## config.mk

```make
export PLATFORM = ihp-sg13g2
export DESIGN_NAME = dm_load_unit_flat
export DESIGN_NICKNAME = d
export VERILOG_FILES = /design/src/rtl/dm_load_unit_pkg.sv /design/src/rtl/dm_load_unit_if.sv /design/src/rtl/dm_load_unit_load_ext.sv /design/src/rtl/dm_load_unit.sv /design/src/flat_wrapper.sv
export SDC_FILE = /design/constraint.sdc
export NUM_CORES = 1
export LEC_CHECK = 0
export BUFFER_PORTS_ARGS = -buffer_cell sg13g2_buf_4
export CORE_MARGIN = 20
export CORE_UTILIZATION = 50
export CTS_BUF_LIST = sg13g2_buf_16
export DETAILED_ROUTE_END_ITERATION = 16
export PLACE_DENSITY = 0.8
export SLEW_MARGIN = 10
export SYNTH_ARGS = -nofsm -noshare
export SYNTH_HDL_FRONTEND = slang
export SYNTH_SLANG_ARGS = --single-unit
```

## constraint.sdc

```tcl
create_clock -name clk -period 1.9 [get_ports clk]
set_input_delay 0.38 -clock clk [delete_from_list [all_inputs] [get_ports clk]]
set_output_delay 0.38 -clock clk [all_outputs]
set_load 0.005 [all_outputs]
```

## src/rtl/dm_load_unit_pkg.sv

```systemverilog
// Shared load/store decode definitions, FSM state encodings and instruction field ranges.
// Used by the load unit and by any single-cycle memory path that reuses the extender.
package dm_load_unit_pkg;

    localparam int OPC_MSB = 31;
    localparam int OPC_LSB = 26;

    localparam logic [5:0] OPC_LW  = 6'b100011;
    localparam logic [5:0] OPC_LB  = 6'b100000;
    localparam logic [5:0] OPC_LBU = 6'b100100;
    localparam logic [5:0] OPC_LH  = 6'b100001;
    localparam logic [5:0] OPC_LHU = 6'b100101;
    localparam logic [5:0] OPC_SW  = 6'b101011;
    localparam logic [5:0] OPC_SB  = 6'b101000;
    localparam logic [5:0] OPC_SH  = 6'b101001;

    typedef enum logic [1:0] {ST_IDLE, ST_WAIT, ST_DONE} ld_state_t;
    typedef enum logic [2:0] {LD_W, LD_B, LD_BU, LD_H, LD_HU} ld_op_t;

    typedef struct packed {
        logic   is_ld;
        ld_op_t op;
    } ld_dec_t;

    function automatic ld_dec_t decode_load(input logic [5:0] opc);
        ld_dec_t d;
        d.is_ld = 1'b1;
        d.op    = LD_W;
        case (opc)
            OPC_LW:  d.op = LD_W;
            OPC_LB:  d.op = LD_B;
            OPC_LBU: d.op = LD_BU;
            OPC_LH:  d.op = LD_H;
            OPC_LHU: d.op = LD_HU;
            default: d.is_ld = 1'b0;
        endcase
        return d;
    endfunction

    function automatic logic is_store(input logic [5:0] opc);
        return (opc == OPC_SW) || (opc == OPC_SB) || (opc == OPC_SH);
    endfunction

endpackage

```

## src/rtl/dm_load_unit_if.sv

```systemverilog
// Read port between the load unit (master) and a variable-latency data memory (slave).
// Request is held high until a single-cycle rvalid pulse answers it; no other backpressure.
interface dm_load_unit_if;
    logic        mem_req;
    logic [31:0] mem_addr;
    logic [31:0] mem_rdata;
    logic        mem_rvalid;

    modport master (output mem_req, output mem_addr, input mem_rdata, input mem_rvalid);
    modport slave  (input mem_req, input mem_addr, output mem_rdata, output mem_rvalid);
endinterface

```

## src/rtl/dm_load_unit_load_ext.sv

```systemverilog
// Combinational byte/half extraction and sign/zero extension of a loaded word.
// Zero latency, no handshake; lane chosen by the low address bits captured with the request.
module load_ext
    import dm_load_unit_pkg::*;
(
    input  ld_op_t      op_i,
    input  logic [1:0]  a_i,
    input  logic [31:0] word_i,
    output logic [31:0] data_o
);

    logic [7:0]  byte_sel;
    logic [15:0] half_sel;

    always_comb begin
        byte_sel = word_i[7:0];
        case (a_i)
            2'd0:    byte_sel = word_i[7:0];
            2'd1:    byte_sel = word_i[15:8];
            2'd2:    byte_sel = word_i[23:16];
            default: byte_sel = word_i[31:24];
        endcase
        half_sel = a_i[1] ? word_i[31:16] : word_i[15:0];
    end

    always_comb begin
        data_o = word_i;
        case (op_i)
            LD_B:    data_o = {{24{byte_sel[7]}}, byte_sel};
            LD_BU:   data_o = {24'd0, byte_sel};
            LD_H:    data_o = {{16{half_sel[15]}}, half_sel};
            LD_HU:   data_o = {16'd0, half_sel};
            default: data_o = word_i;
        endcase
    end

endmodule

```

## src/rtl/dm_load_unit.sv

```systemverilog
// M-stage load unit: IDLE->WAIT->DONE request/rvalid sequencer with timeout and misalign rejection.
// Stall is held from detect through WAIT; result pulses ld_valid one cycle after rvalid.
module dm_load_unit
    import dm_load_unit_pkg::*;
#(
    parameter int MAX_WAIT = 16
) (
    input  logic           clk,
    input  logic           reset,
    input  logic [31:0]    IR_M,
    input  logic [31:0]    addr,
    input  logic           flush,
    dm_load_unit_if.master mem,
    output logic           stall,
    output logic [31:0]    ld_data,
    output logic           ld_valid,
    output logic           addr_err,
    output logic           timeout_err
);

    ld_state_t   state_q;
    ld_op_t      op_q;
    logic [1:0]  a_q;
    logic [7:0]  cnt_q;
    logic        mem_req_q;
    logic [31:0] mem_addr_q;
    logic [31:0] ld_data_q;
    logic        ld_valid_q;
    logic        addr_err_q;
    logic        timeout_err_q;

    ld_dec_t     dec;
    logic        is_load;
    logic        misalign;
    logic [31:0] ext_d;
    logic        ir_unused;

    assign dec       = decode_load(IR_M[OPC_MSB:OPC_LSB]);
    assign ir_unused = ^IR_M[OPC_LSB-1:0];
    assign is_load   = dec.is_ld & ~flush;
    assign misalign  = ((dec.op == LD_W) && (addr[1:0] != 2'b00)) ||
                       (((dec.op == LD_H) || (dec.op == LD_HU)) && addr[0]);

    load_ext u_ext (
        .op_i   (op_q),
        .a_i    (a_q),
        .word_i (mem.mem_rdata),
        .data_o (ext_d)
    );

    always_ff @(posedge clk) begin
        if (reset) begin
            state_q       <= ST_IDLE;
            op_q          <= LD_W;
            a_q           <= 2'b00;
            cnt_q         <= 8'd0;
            mem_req_q     <= 1'b0;
            mem_addr_q    <= 32'd0;
            ld_data_q     <= 32'd0;
            ld_valid_q    <= 1'b0;
            addr_err_q    <= 1'b0;
            timeout_err_q <= 1'b0;
        end else begin
            ld_valid_q    <= 1'b0;
            addr_err_q    <= 1'b0;
            timeout_err_q <= 1'b0;
            case (state_q)
                ST_IDLE: begin
                    // Any rvalid seen here is a stale answer to an abandoned request.
                    if (is_load) begin
                        if (misalign) begin
                            addr_err_q <= 1'b1;
                        end else begin
                            mem_addr_q <= {addr[31:2], 2'b00};
                            op_q       <= dec.op;
                            a_q        <= addr[1:0];
                            cnt_q      <= 8'd0;
                            mem_req_q  <= 1'b1;
                            state_q    <= ST_WAIT;
                        end
                    end
                end
                ST_WAIT: begin
                    cnt_q <= cnt_q + 8'd1;
                    if (mem.mem_rvalid) begin
                        ld_data_q  <= ext_d;
                        ld_valid_q <= 1'b1;
                        mem_req_q  <= 1'b0;
                        state_q    <= ST_DONE;
                    end else if (cnt_q == 8'(MAX_WAIT - 1)) begin
                        ld_data_q     <= 32'd0;
                        ld_valid_q    <= 1'b1;
                        timeout_err_q <= 1'b1;
                        mem_req_q     <= 1'b0;
                        state_q       <= ST_DONE;
                    end
                end
                ST_DONE: begin
                    cnt_q   <= 8'd0;
                    state_q <= ST_IDLE;
                end
                default: state_q <= ST_IDLE;
            endcase
        end
    end

    // Low in DONE so the pipeline advances past the held load without reissuing it.
    assign stall = ((state_q == ST_IDLE) && is_load && !misalign) || (state_q == ST_WAIT);

    assign mem.mem_req  = mem_req_q;
    assign mem.mem_addr = mem_addr_q;
    assign ld_data      = ld_data_q;
    assign ld_valid     = ld_valid_q;
    assign addr_err     = addr_err_q;
    assign timeout_err  = timeout_err_q;

endmodule

```

## src/flat_wrapper.sv

```systemverilog
// flat-port wrapper written by rule: the top's interface ports become plain ports
module dm_load_unit_flat import dm_load_unit_pkg::*;
#(
    parameter int MAX_WAIT = 16
)
  (clk, reset, IR_M, addr, flush, stall, ld_data, ld_valid, addr_err, timeout_err, mem_mem_req, mem_mem_addr, mem_mem_rdata, mem_mem_rvalid);
  dm_load_unit_if mem_i ();
  input  logic clk;
  input  logic reset;
  input  logic [31:0] IR_M;
  input  logic [31:0] addr;
  input  logic flush;
  output logic stall;
  output logic [31:0] ld_data;
  output logic ld_valid;
  output logic addr_err;
  output logic timeout_err;
  output wire logic [$bits(mem_i.mem_req)-1:0] mem_mem_req;
  output wire logic [$bits(mem_i.mem_addr)-1:0] mem_mem_addr;
  input wire logic [$bits(mem_i.mem_rdata)-1:0] mem_mem_rdata;
  input wire logic [$bits(mem_i.mem_rvalid)-1:0] mem_mem_rvalid;
  assign mem_mem_req = mem_i.mem_req;
  assign mem_mem_addr = mem_i.mem_addr;
  assign mem_i.mem_rdata = mem_mem_rdata;
  assign mem_i.mem_rvalid = mem_mem_rvalid;
  dm_load_unit #(.MAX_WAIT(MAX_WAIT)) u_core (.clk(clk), .reset(reset), .IR_M(IR_M), .addr(addr), .flush(flush), .mem(mem_i), .stall(stall), .ld_data(ld_data), .ld_valid(ld_valid), .addr_err(addr_err), .timeout_err(timeout_err));
endmodule
```

## ihp-sg13g2_excerpts/config.mk

```make
# From ihp-sg13g2/config.mk (excerpt)
# The design's config.mk overrides what is set with ?=.
export DONT_USE_CELLS += \
sg13g2_lgcp_1 \
sg13g2_sighold \
sg13g2_slgcp_1 \
sg13g2_dfrbp_2
export IO_PLACER_V ?= Metal2
export IO_PLACER_H ?= Metal3
export MIN_ROUTING_LAYER    ?= Metal2
export MAX_ROUTING_LAYER    ?= Metal5
```

## ihp-sg13g2_excerpts/tech.lef

```lef
# From ihp-sg13g2/lef/sg13g2_tech.lef (excerpt)
LAYER Metal2
  TYPE ROUTING ;
  DIRECTION VERTICAL ;
  PITCH 0.48 ;
  WIDTH 0.20 ;
END Metal2
LAYER Metal3
  TYPE ROUTING ;
  DIRECTION HORIZONTAL ;
  PITCH 0.42 ;
  WIDTH 0.20 ;
END Metal3
LAYER Metal4
  TYPE ROUTING ;
  DIRECTION VERTICAL ;
  PITCH 0.48 ;
  WIDTH 0.20 ;
END Metal4
LAYER Metal5
  TYPE ROUTING ;
  DIRECTION HORIZONTAL ;
  PITCH 0.42 ;
  WIDTH 0.20 ;
END Metal5
# From ihp-sg13g2/lef/sg13g2_stdcell.lef (excerpt)
SITE CoreSite
  CLASS CORE ;
  SIZE 0.48 BY 3.78 ;
END CoreSite
```

## ihp-sg13g2_excerpts/setRC.tcl

```tcl
# From ihp-sg13g2/setRC.tcl (excerpt)
# kohm/um and pF/um, for estimates until the routed wires are extracted.
set_layer_rc -layer Metal2 -resistance 2.53519E-03 -capacitance 1.69121E-04
set_layer_rc -layer Metal3 -resistance 1.54329E-03 -capacitance 1.82832E-04
set_layer_rc -layer Metal4 -resistance 6.31424E-04 -capacitance 1.66454E-04
set_layer_rc -layer Metal5 -resistance 6.84051E-04 -capacitance 8.57431E-05
set_wire_rc -signal -resistance 2.07259E-03 -capacitance 1.73072E-04
set_wire_rc -clock -resistance 2.48603E-03 -capacitance 1.44812E-04
```

## ihp-sg13g2_excerpts/cells.lib

```liberty
/* An excerpt, not the whole library; the values are those that the flow read. It holds, for a
   selection of cell families, the type with the most total area after synthesis of run 1. It also
   covers part of the worst setup path after synthesis of run 1. Delay tables are given for some
   arcs of that path, cut to the rows and columns near its slews and loads. Where several tables fit
   an arc's edges, the slowest sets its delay; tables that set no delay on this path are left out.
   Other cells, attributes and tables are omitted. */
/* ihp-sg13g2/lib/sg13g2_stdcell_typ_1p20V_25C.lib */
library (sg13g2_stdcell_typ_1p20V_25C) {
  delay_model : table_lookup;
  capacitive_load_unit (1,pf);
  leakage_power_unit : "1pW";
  time_unit : "1ns";
  voltage_unit : "1V";
  input_threshold_pct_fall : 50;
  input_threshold_pct_rise : 50;
  nom_temperature : 25;
  nom_voltage : 1.2;
  output_threshold_pct_fall : 50;
  output_threshold_pct_rise : 50;
  slew_lower_threshold_pct_fall : 20;
  slew_lower_threshold_pct_rise : 20;
  slew_upper_threshold_pct_fall : 80;
  slew_upper_threshold_pct_rise : 80;
  operating_conditions (sg13g2_stdcell_typ_1p20V_25C) {
    process : 1;
    temperature : 25;
    voltage : 1.2;
  }
  lu_table_template (TIMING_DELAY_7x7ds1) {
    variable_1 : input_net_transition;
    variable_2 : total_output_net_capacitance;
  }
  cell (sg13g2_a221oi_1) {
    area : 14.5152;
    pin (Y) {
      direction : "output";
      function : "!((A1*A2)+(B1*B2)+C1)";
      timing () {
        related_pin : "A1";
        timing_sense : negative_unate;
        timing_type : combinational;
        when : "(A2 * B1 * !B2 * !C1)";
        cell_rise (TIMING_DELAY_7x7ds1) {
          index_1 ("0.0186, 0.0966");
          index_2 ("0.001, 0.0234");
          values ( \
            "0.10679, 0.30735", \
            "0.135137, 0.3378" \
          );
        }
      }
    }
    pin (A1) {
      direction : "input";
      capacitance : 0.00296655;
    }
    pin (A2) {
      direction : "input";
      capacitance : 0.00300247;
    }
    pin (B1) {
      direction : "input";
      capacitance : 0.00292453;
    }
    pin (B2) {
      direction : "input";
      capacitance : 0.00302059;
    }
    pin (C1) {
      direction : "input";
      capacitance : 0.0028559;
    }
  }
  cell (sg13g2_a22oi_1) {
    area : 10.8486;
    cell_leakage_power : 138.865;
    pin (Y) {
      direction : "output";
      function : "!((A1*A2)+(B1*B2))";
    }
    pin (A1) {
      direction : "input";
      capacitance : 0.00310361;
    }
    pin (A2) {
      direction : "input";
      capacitance : 0.00309569;
    }
    pin (B1) {
      direction : "input";
      capacitance : 0.00303787;
    }
    pin (B2) {
      direction : "input";
      capacitance : 0.00301539;
    }
  }
  cell (sg13g2_and3_2) {
    area : 12.7008;
    pin (X) {
      direction : "output";
      function : "(A*B*C)";
      timing () {
        related_pin : "C";
        timing_sense : positive_unate;
        timing_type : combinational;
        cell_rise (TIMING_DELAY_7x7ds1) {
          index_1 ("0.0186, 0.0966");
          index_2 ("0.001, 0.0468");
          values ( \
            "0.125011, 0.213921", \
            "0.155033, 0.24422" \
          );
        }
      }
    }
    pin (A) {
      direction : "input";
      capacitance : 0.00255446;
    }
    pin (B) {
      direction : "input";
      capacitance : 0.00252396;
    }
    pin (C) {
      direction : "input";
      capacitance : 0.00252784;
    }
  }
  cell (sg13g2_dfrbpq_1) {
    area : 48.9888;
    cell_leakage_power : 510.516;
    pin (Q) {
      direction : "output";
      function : "IQ";
    }
    pin (CLK) {
      direction : "input";
      capacitance : 0.00276968;
    }
    pin (D) {
      direction : "input";
      capacitance : 0.00141962;
    }
    pin (RESET_B) {
      direction : "input";
      capacitance : 0.00508666;
    }
    ff (IQ,IQN) {
      clear : "RESET_B'";
      clocked_on : "CLK";
      next_state : "D";
    }
  }
  cell (sg13g2_mux2_1) {
    area : 18.144;
    cell_leakage_power : 246.339;
    pin (X) {
      direction : "output";
      function : "(!S*A0)+(S*A1)";
      timing () {
        related_pin : "S";
        timing_sense : negative_unate;
        timing_type : combinational;
        when : "(A0 * !A1)";
        cell_fall (TIMING_DELAY_7x7ds1) {
          index_1 ("0.0186, 0.0966, 0.174");
          index_2 ("0.001, 0.0234");
          values ( \
            "0.138607, 0.204684", \
            "0.171992, 0.237997", \
            "0.193266, 0.259153" \
          );
        }
      }
    }
    pin (A0) {
      direction : "input";
      capacitance : 0.00278055;
    }
    pin (A1) {
      direction : "input";
      capacitance : 0.00288461;
    }
    pin (S) {
      direction : "input";
      capacitance : 0.00505031;
    }
  }
  cell (sg13g2_nand3_1) {
    area : 9.072;
    pin (Y) {
      direction : "output";
      function : "!(A*B*C)";
      timing () {
        related_pin : "B";
        timing_sense : negative_unate;
        timing_type : combinational;
        cell_fall (TIMING_DELAY_7x7ds1) {
          index_1 ("0.0186, 0.0966, 0.174");
          index_2 ("0.001, 0.0234, 0.039");
          values ( \
            "0.0533148, 0.188643, 0.281644", \
            "0.0793009, 0.223065, 0.316535", \
            "0.0964369, 0.254611, 0.349713" \
          );
        }
      }
    }
    pin (A) {
      direction : "input";
      capacitance : 0.00287977;
    }
    pin (B) {
      direction : "input";
      capacitance : 0.00300949;
    }
    pin (C) {
      direction : "input";
      capacitance : 0.00297917;
    }
  }
  cell (sg13g2_nor2b_1) {
    area : 9.072;
    cell_leakage_power : 130.258;
    pin (Y) {
      direction : "output";
      function : "!(A+!B_N)";
    }
    pin (A) {
      direction : "input";
      capacitance : 0.00292348;
    }
    pin (B_N) {
      direction : "input";
      capacitance : 0.00226593;
    }
  }
}
```

# --- The excerpt's cells in the synthesized netlist of run 1 ---
synth_cells_by_type:
  columns: ["cell_type", "count", "area_um2"]
  rows:
  - ["dfrbpq_1", 81, 3968.1]
  - ["mux2_1", 39, 707.6]
  - ["nor2b_1", 67, 607.8]
  - ["a22oi_1", 34, 368.9]
  - ["nand3_1", 13, 117.9]
  - ["a221oi_1", 7, 101.6]
  - ["and3_2", 1, 12.7]
  - ["types not in the excerpt (29)", 213, 2139.2]
  - ["all cells", 455, 8023.8]

# --- Slew, load and delay along the worst setup path after synthesis of run 1 ---
# No wires, ideal clock.
synth_path_start:
  kind: "in2reg"
  input_arrival_ns: 0.3800
synth_arcs:
  columns: ["cell_type", "arc", "edges", "input_slew_ns", "fanout", "output_load_pF", "arc_delay_ns", "out_arrival_ns"]
  rows:
  - ["nor2b_2", "B_N -> Y", "rise -> rise", 0.0000, 2, 0.0060, 0.0844, 0.4644]
  - ["nand3_1", "B -> Y", "rise -> fall", 0.0437, 2, 0.0058, 0.0915, 0.5559]
  - ["a221oi_1", "A1 -> Y", "fall -> rise", 0.0745, 1, 0.0039, 0.1529, 0.7088]
  - ["buf_4", "A -> X", "rise -> rise", 0.1178, 8, 0.0218, 0.1381, 0.8468]
  - ["and3_2", "C -> X", "rise -> rise", 0.0428, 1, 0.0173, 0.1661, 1.0129]
  - ["buf_16", "A -> X", "rise -> rise", 0.0615, 7, 0.0724, 0.0909, 1.1039]
  - ["buf_16", "A -> X", "rise -> rise", 0.0336, 10, 0.0510, 0.0731, 1.1770]
  - ["mux2_1", "S -> X", "rise -> fall", 0.0272, 1, 0.0014, 0.1436, 1.3206]
synth_capture:
  t_arrival_ns: 1.3206
  required_ns: 1.7782
  slack_ns: 0.4577

==> results.cfg, run 1 <==
[clock_tree]
cts-root-buf = buf_16
clockBufferDepth = 2
h-tree-depth = 4
postCtsSetupBuffers = 0
postCtsResizedCells = 0
clk_pin_slew_ns = 0.02
cts_sinks = 81
cts_tree = done
worstSkewPairLatency_ns = 0.21
hold_buffers = 0
numCtsBuffers = 17

[power_and_ir_drop]
power.static_leakage_nw = 335.1
p_per_area_mw_per_mm2 = 388.7
fin_total_pwr_mw = 4.425
vdd_drop_max_v = 0.004901

[sta]
clock.fmax_mhz = 618.2
setup_viol = 0
rsz0062_at_grt = no
finClkSkew_ns = 0.006386
relSlewSlack = 0.7854
fin_crit_sh = 0.8514
tightest_slew_ns = 0.5380
final_hold_viol_count = 0
maxSlewViolCount = 0
layout_setup_ws_ns = 0.2823
whs_ns = 0.2822
drv_fanout = 1
fin_setup_tns_ns = 0
layout_min_cycle_time_ns = 1.618

[worst_setup_path]
cp_data_arrival_time_ns = 1.24
start_kind = input pin
critPathCapture = stall
cp_max_fo = 7
cp.buffers_inverters = 3
crit_family = buffers and inverters
r2r_slack_ns = 0.51
setup.worst_path.start = IR_M[31]
rr_worst_depth = 7
cpMaxStageDelayCell = a221oi_1
critical_path_depth = 8
r2r_end = u_core.ld_data[1]
slowest_delay_ns = 0.19
reg2reg_from = u_core.cnt_q[4]
cp_cell_sequence = buf_4, nor2b_2, nand3_1, a221oi_1, buf_1, nor2_1, nor2_1, buf_4
worstPathRequired_ns = 1.52
cp-end-kind = output pin
crit_type = in2out

[run]
max-cap-violations = 0

[floorplan]
die-width_um = 166.7
die-height_um = 166.7
coreArea_mm2 = 0.01527
die-area_mm2 = 0.02779
initial_core_util = 0.5255
ios = 169
tap_cells = 0
placementRows = 32

[final_layout]
fin_util = 0.7456
multi_input_area_mm2 = 0.003460
final_common_cell = buf_4
num_antenna_cells = 0
fillers = 667
final_cell_mix = buf_4, dfrbpq_1, tiehi
seqCellArea_mm2 = 0.003968
nNetsFinal = 806
syn_to_final_growth_pct = 41.87
layout-drive-gt1-share = 0.2350

[logic_synthesis]
synth_seq_area_share = 0.4945
synth_cell_type_count = 36
ys_warn_count = 1
ys_ff_latch = 81
synth_top_cell_by_area = dfrbpq_1
synthCells = 455
synthTopCellsByArea = dfrbpq_1, mux2_1, nor2b_1
avgSynthCellArea_um2 = 17.64
syn-cell-area_mm2 = 0.008025
post-synth-top-area-fraction = 0.4945

[global_route]
antenna_found_initial = 0
grt_pass1_vias = 4145
overflow = 0
gr-usage-all-layers = 0.08662
grt_max_degree = 17
grt_pass1_wl_um = 27540

[detailed_routing]
wl_metal3_um = 8316
wl_metal2_um = 9006
wirelength_um = 17690
via_per_inst = 5.431
first_pass_iters = 4
wl_per_cell_um = 24.61
ant_nets = 0
drtIter0Drc = 255
vias = 3905
drc_errors = 0
wl_metal4_um = 365

[worst_hold_path]
hold_path.class = reg2reg

[placed_design]
dp_hpwl_um = 14530
gp_congestion = 0.6159
dp_slack_ns = 0.1942
portBuffers = 140

[outcome]
violations = max-fanout violations
run_status = finished, violations left
registers in the layout, summed over array words and instances (netlist names):
name,flops
u_core.ld_data,32
u_core.mem.mem_addr,30
u_core.cnt_q,8
u_core.op_q,3
u_core.a_q,2
u_core.state_q,2
u_core.addr_err,1
u_core.ld_valid,1
u_core.mem.mem_req,1
u_core.timeout_err,1
cell families after synthesis:
kind of cell           share of synthesized area
other                                   0.001809
buffers and inverters                    0.07259
flip-flops                                0.4945
XOR/XNOR                                0.005427
AO/OA/AOI/OAI                             0.1210
AND/OR/NAND/NOR                           0.2017
multiplexers                              0.1029
per-stage QoR:
step	instances	area, µm²
after floorplan	536	8613
after global placement	687	10530
after CTS	719	11390
final	719	11390
after detailed placement	687	10530
after global routing	719	11390
report_power, final:
| group | internal [mW] | switching [mW] |
|---|---|---|
| Combinational | 0.121 | 0.0936 |
| Clock | 1.31 | 0.575 |
| Sequential | 2.32 | 0.00254 |
| Total | 3.75 | 0.671 |
cells in the mapped netlist:
cell	instances
dfrbpq_1	81
nor2b_1	67
mux2_1	39
a22oi_1	34
o21ai_1	30
nand2_1	29
buf_1	24
a21oi_1	21
nor2_1	17
nand3_1	13
buf_2	10
inv_1	10
nand3b_1	10
nand2b_1	9
a221oi_1	7
and2_1	6
nor4_1	5
or3_1	5
buf_16	4
mux2_2	4
nor3_1	4
a21o_1	3
buf_4	3
or2_1	3
xnor2_1	3
and4_1	2
inv_2	2
or4_2	2
and3_2	1
buf_8	1
mux4_1	1
nand4_1	1
nor2b_2	1
nor3_2	1
tiehi	1
tielo	1
per-layer routing:
metal / global-route usage / share of wire / vias to the layer above
Metal5: 0 / 0.00023 / -
Metal4: 0.0003225 / 0.021 / 4
Metal3: 0.1433 / 0.47 / 85
Metal2: 0.2101 / 0.51 / 1729
Metal1: - / - / 2087
worst min path at each step:
stage | slack, ns | to | cells past startpoint | start
floorplan | 0.27 | u_core.ld_data[16] | 2 | u_core.ld_data[16]
global placement | 0.28 | u_core.ld_data[21] | 2 | u_core.ld_data[21]
detailed placement | 0.28 | u_core.ld_data[22] | 2 | u_core.ld_data[22]
CTS | 0.29 | u_core.ld_data[22] | 2 | u_core.ld_data[22]
global route | 0.29 | u_core.timeout_err | 2 | mem_mem_rvalid
finish | 0.28 | u_core.ld_data[18] | 2 | u_core.ld_data[18]
area by class of cell:
| type | instances | share of cell area |
|---|---|---|
| multi-input cells | 318 | 0.3039 |
| repair buffers | 193 | 0.2137 |
| clock inverters | 15 | 0.007171 |
| clock buffers | 17 | 0.06773 |
| flip-flops and latches | 81 | 0.3485 |
| tie cells | 83 | 0.05291 |
| inverters | 12 | 0.006056 |
tightest hold or removal path: cells and delay by family (launching register included):
family	cells	cell delay [ns]
AND/OR/NAND/NOR	1	0.04
flip-flops	1	0.17
AO/OA/AOI/OAI	1	0.04
(Power assumes the default switching activity.)
==> run 2: changes to the inputs <==
--- a/config.mk
+++ b/config.mk
@@ -6,6 +6,7 @@
 export NUM_CORES = 1
 export LEC_CHECK = 0
 export BUFFER_PORTS_ARGS = -buffer_cell sg13g2_buf_4
+export CORE_ASPECT_RATIO = 1.5
 export CORE_MARGIN = 20
 export CORE_UTILIZATION = 50
 export CTS_BUF_LIST = sg13g2_buf_16
==> run 2 against run 1 <==
  * The flow still finishes with violations (max-fanout violations)
  * Wire length up 0.62%
  * Combinational power about the same
  * Clock skew up 0.0013 ns
  * Global-route usage up 0.15 points
  * Register-to-register slack worse by 0.16 ns
  * Critical path depth unchanged
  * Cell count down 0.56%
  * Clock power about the same
  * Power about the same
  * Design area down 0.38%
  * Sequential share of layout area up 0.13 points
  * Critical path type unchanged
  * Critical endpoint unchanged
  * Highest routed layer is now Metal4
==> results.cfg, run 2 (synthesized netlist as in run 1, its figures left out) <==
[final_layout]
fin_util = 0.7269
num_antenna_cells = 0
layout-drive-gt1-share = 0.2364
syn_to_final_growth_pct = 41.33
nNetsFinal = 802
fillers = 703
final_cell_mix = buf_4, dfrbpq_1, tiehi
largest_register_ffs = 32
design_area_mm2 = 0.01134
final_common_cell = buf_4

[detailed_routing]
wl_metal3_um = 7850
wl_per_cell_um = 24.90
drc_errors = 0
via_per_inst = 5.505
drtIter0Drc = 248
first_pass_iters = 4
wl_metal2_um = 9463
wl_metal4_um = 489
wirelength_um = 17800
vias = 3936
ant_nets = 0

[clock_tree]
numCtsBuffers = 17
clockBufferDepth = 2
cts_sinks = 81
worstSkewPairLatency_ns = 0.21
cts_tree = done
clk_pin_slew_ns = 0.02
postCtsResizedCells = 0
postCtsSetupBuffers = 0
h-tree-depth = 4
cts-root-buf = buf_16
hold_buffers = 0

[sta]
layout_setup_ws_ns = 0.2350
setup_viol = 0
layout_min_cycle_time_ns = 1.665
fin_crit_sh = 0.8763
finClkSkew_ns = 0.007671
fin_setup_tns_ns = 0
final_hold_viol_count = 0
relSlewSlack = 0.8091
maxSlewViolCount = 0
clock.fmax_mhz = 600.6
whs_ns = 0.2861
rsz0062_at_grt = no
tightest_slew_ns = 0.4786
drv_fanout = 1

[placed_design]
dp_slack_ns = 0.1922
portBuffers = 140
dp_hpwl_um = 14580
gp_congestion = 0.5809
placedInstanceArea_mm2 = 0.01049

[power_and_ir_drop]
p_per_area_mw_per_mm2 = 389.9
vdd_drop_max_v = 0.004045
power.static_leakage_nw = 355.1

[floorplan]
tap_cells = 0
ios = 169
die-height_um = 195.2
placementRows = 40
coreArea_mm2 = 0.01560
die-area_mm2 = 0.02799
die-width_um = 143.4
initial_core_util = 0.5143

[worst_setup_path]
cpMaxStageDelayCell = a221oi_1
slowest_delay_ns = 0.20
cp-end-kind = output pin
worstPathRequired_ns = 1.52
crit_type = in2out
cp_cell_sequence = buf_4, nor2b_2, nand3_1, a221oi_1, buf_1, nor2_1, nor2_1, buf_4
start_kind = input pin
cp_data_arrival_time_ns = 1.29
cp_max_fo = 7

[global_route]
grt_pass1_wl_um = 27190
grt_pass1_vias = 3970
grt_max_degree = 17
overflow = 0
antenna_found_initial = 0
gr-usage-all-layers = 0.08808

[outcome]
violations = max-fanout violations
run_status = finished, violations left

[worst_hold_path]
hold_path.class = reg2reg

[run]
max-cap-violations = 0
[run 2: power by group]
part | switching, mW | total, mW | internal [mW]
clock | 0.571 | 1.88 | 1.31
combinational | 0.0950 | 0.216 | 0.121
sequential | 0.00257 | 2.32 | 2.32
total | 0.668 | 4.42 | 3.75
[run 2: metal layers]
metal,track usage,share of wire
Metal3,0.1349,0.44
Metal4,0.001443,0.027
Metal5,0,0
Metal2,0.2241,0.53
[run 2: critical path: cells and delay by family]
family	cells	cell delay (ns)
buffers and inverters	3	0.37
and+or+nand+nor	4	0.34
AOI/OAI and AO/OA	1	0.20
[run 2: path summary, 6_finish.rpt]
kind / start / end / slack, ns / cells after the start
worst max-delay path: IR_M[31] / stall / 0.23 / 8
worst min-delay path: u_core.ld_data[24] / u_core.ld_data[24] / 0.29 / 2
worst max register to register: u_core.state_q[0] / u_core.ld_data[14] / 0.35 / 7
worst min register to register: u_core.ld_data[24] / u_core.ld_data[24] / 0.29 / 2
[run 2: through the flow]
step / std cells / total power, mW
after floorplan: 536 / 2.434
after global placement: 683 / 2.546
after detailed placement: 683 / 2.550
after CTS: 715 / 4.442
after global routing: 715 / 4.532
final: 715 / 4.422
[run 2: layout make-up]
class                   count  area, µm²  area share
flip-flops and latches     81       3968      0.3499
multi-input cells         318       3460      0.3051
repair buffers            189       2390      0.2107
clock buffers              17      771.1     0.06799
tie cells                  83      602.4     0.05311
clock inverters            15      81.65    0.007199
inverters                  12      68.95    0.006079
==> run 3: changes to the inputs <==
--- a/config.mk
+++ b/config.mk
@@ -6,7 +6,7 @@
 export NUM_CORES = 1
 export LEC_CHECK = 0
 export BUFFER_PORTS_ARGS = -buffer_cell sg13g2_buf_4
-export CORE_ASPECT_RATIO = 1.5
+export CORE_ASPECT_RATIO = 0.7
 export CORE_MARGIN = 20
 export CORE_UTILIZATION = 50
 export CTS_BUF_LIST = sg13g2_buf_16
==> run 3 against run 2 <==
  * The flow still finishes with violations (max-fanout violations)
  * Die area is 0.17% lower
  * Setup slack worse by 0.0039 ns
  * Register-to-register slack gained 0.16 ns
  * Non-clock buffer count shrank 2
  * Largest power group unchanged
==> results.cfg, run 3 (synthesized netlist as in run 1, its figures left out) <==
[worst_setup_path]
r2r_slack_ns = 0.51
cp_data_arrival_time_ns = 1.76
cp-end-kind = flop
worstPathRequired_ns = 1.99
rr_worst_depth = 6
reg2reg_from = u_core.cnt_q[4]
crit_type = in2reg
r2r_end = u_core.ld_data[10]
cp_max_fo = 8
start_kind = input pin

[sta]
layout_min_cycle_time_ns = 1.669
tightest_slew_ns = 0.4591
final_hold_viol_count = 0
maxSlewViolCount = 0
whs_ns = 0.2836
rsz0062_at_grt = no
relSlewSlack = 0.8169
fin_setup_tns_ns = 0
finClkSkew_ns = 0.006908
fin_crit_sh = 0.8784
drv_fanout = 1
clock.fmax_mhz = 599.2
setup_viol = 0

[power_and_ir_drop]
p_per_area_mw_per_mm2 = 389.8
fin_total_pwr_mw = 4.416
power.static_leakage_nw = 348.6
vdd_drop_max_v = 0.005614

[final_layout]
final_cell_mix = buf_4, dfrbpq_1, tiehi
num_antenna_cells = 0
fin_util = 0.7342
nNetsFinal = 800
layout-drive-gt1-share = 0.2384
largest_register_ffs = 32
syn_to_final_growth_pct = 41.17
final_common_cell = buf_4
design_area_mm2 = 0.01133

[clock_tree]
numCtsBuffers = 17
cts_tree = done
postCtsResizedCells = 0
h-tree-depth = 4
postCtsSetupBuffers = 0
worstSkewPairLatency_ns = 0.22
cts-root-buf = buf_16
cts_sinks = 81
clockBufferDepth = 2
clk_pin_slew_ns = 0.02
hold_buffers = 0

[placed_design]
placedInstanceArea_mm2 = 0.01048
gp_congestion = 0.5701
portBuffers = 140
dp_hpwl_um = 15330

[outcome]
violations = max-fanout violations
run_status = finished, violations left

[global_route]
metal2_usage = 0.2214
grt_pass1_wl_um = 28430
use_metal4 = 0.002720
use_metal3 = 0.1487
grt_pass1_vias = 4283
grt_most_used_layer = Metal2
antenna_found_initial = 0
gr-usage-all-layers = 0.09114
grt_max_degree = 17
overflow = 0

[worst_hold_path]
hold_path.class = reg2reg
worstHoldPathCells = 2
min_from = u_core.ld_data[6]
holdPathEnd = u_core.ld_data[6]

[run]
max-cap-violations = 0

[detailed_routing]
via_per_inst = 5.508
drtIter0Drc = 278
vias = 3927
ant_nets = 0
wl_per_cell_um = 25.68
drc_errors = 0
wirelength_um = 18310
first_pass_iters = 4

[floorplan]
ios = 169
die-height_um = 146.0
tap_cells = 0
initial_core_util = 0.5200
die-area_mm2 = 0.02795
placementRows = 27
coreArea_mm2 = 0.01543
die-width_um = 191.4
## run 3: cell type report
class,instances,area (µm²)
repair buffers,187,2377
multi-input cells,318,3460
flip-flops and latches,81,3968
tie cells,83,602.4
inverters,12,68.95
clock inverters,15,81.65
clock buffers,17,771.1
fillers,682,4102
## run 3: report_power, final
part,total (mW),internal (mW),switching (mW)
clock network,1.88,1.31,0.564
logic,0.217,0.120,0.0966
registers,2.32,2.32,0.00249
total,4.42,3.75,0.663
## run 3: how the worst max path moves through the flow
stage | depth (start not counted) | startpoint | end
global placement | 7 | IR_M[31] | u_core.mem.mem_addr[9]
floorplan | 8 | IR_M[31] | u_core.op_q[1]
finish | 8 | IR_M[31] | u_core.mem.mem_addr[12]
CTS | 8 | IR_M[31] | u_core.mem.mem_addr[12]
detailed placement | 8 | IR_M[31] | u_core.mem.mem_addr[12]
global route | 8 | IR_M[31] | u_core.mem.mem_addr[12]
## run 3: critical path, stage by stage
cell      delay [ns]
buf_4           0.07
nor2b_2         0.10
nand3_1         0.11
a221oi_1        0.24
and3_2          0.29
buf_2           0.12
buf_1           0.21
mux2_2          0.23
## run 3: per-stage QoR
stage / cells / setup slack [ns]
global route: 713 / 0.1438
floorplan: 536 / 0.4577
detailed placement: 681 / 0.01561
global placement: 680 / 0.1740
CTS: 713 / 0.2430
finish: 713 / 0.2310
## run 3: layer usage
metal	up-vias	wire length (µm)	part of all wire
Metal1	2076	-	-
Metal2	1766	9648	0.53
Metal3	85	8189	0.45
Metal4	0	475	0.026
Metal5	-	0	0
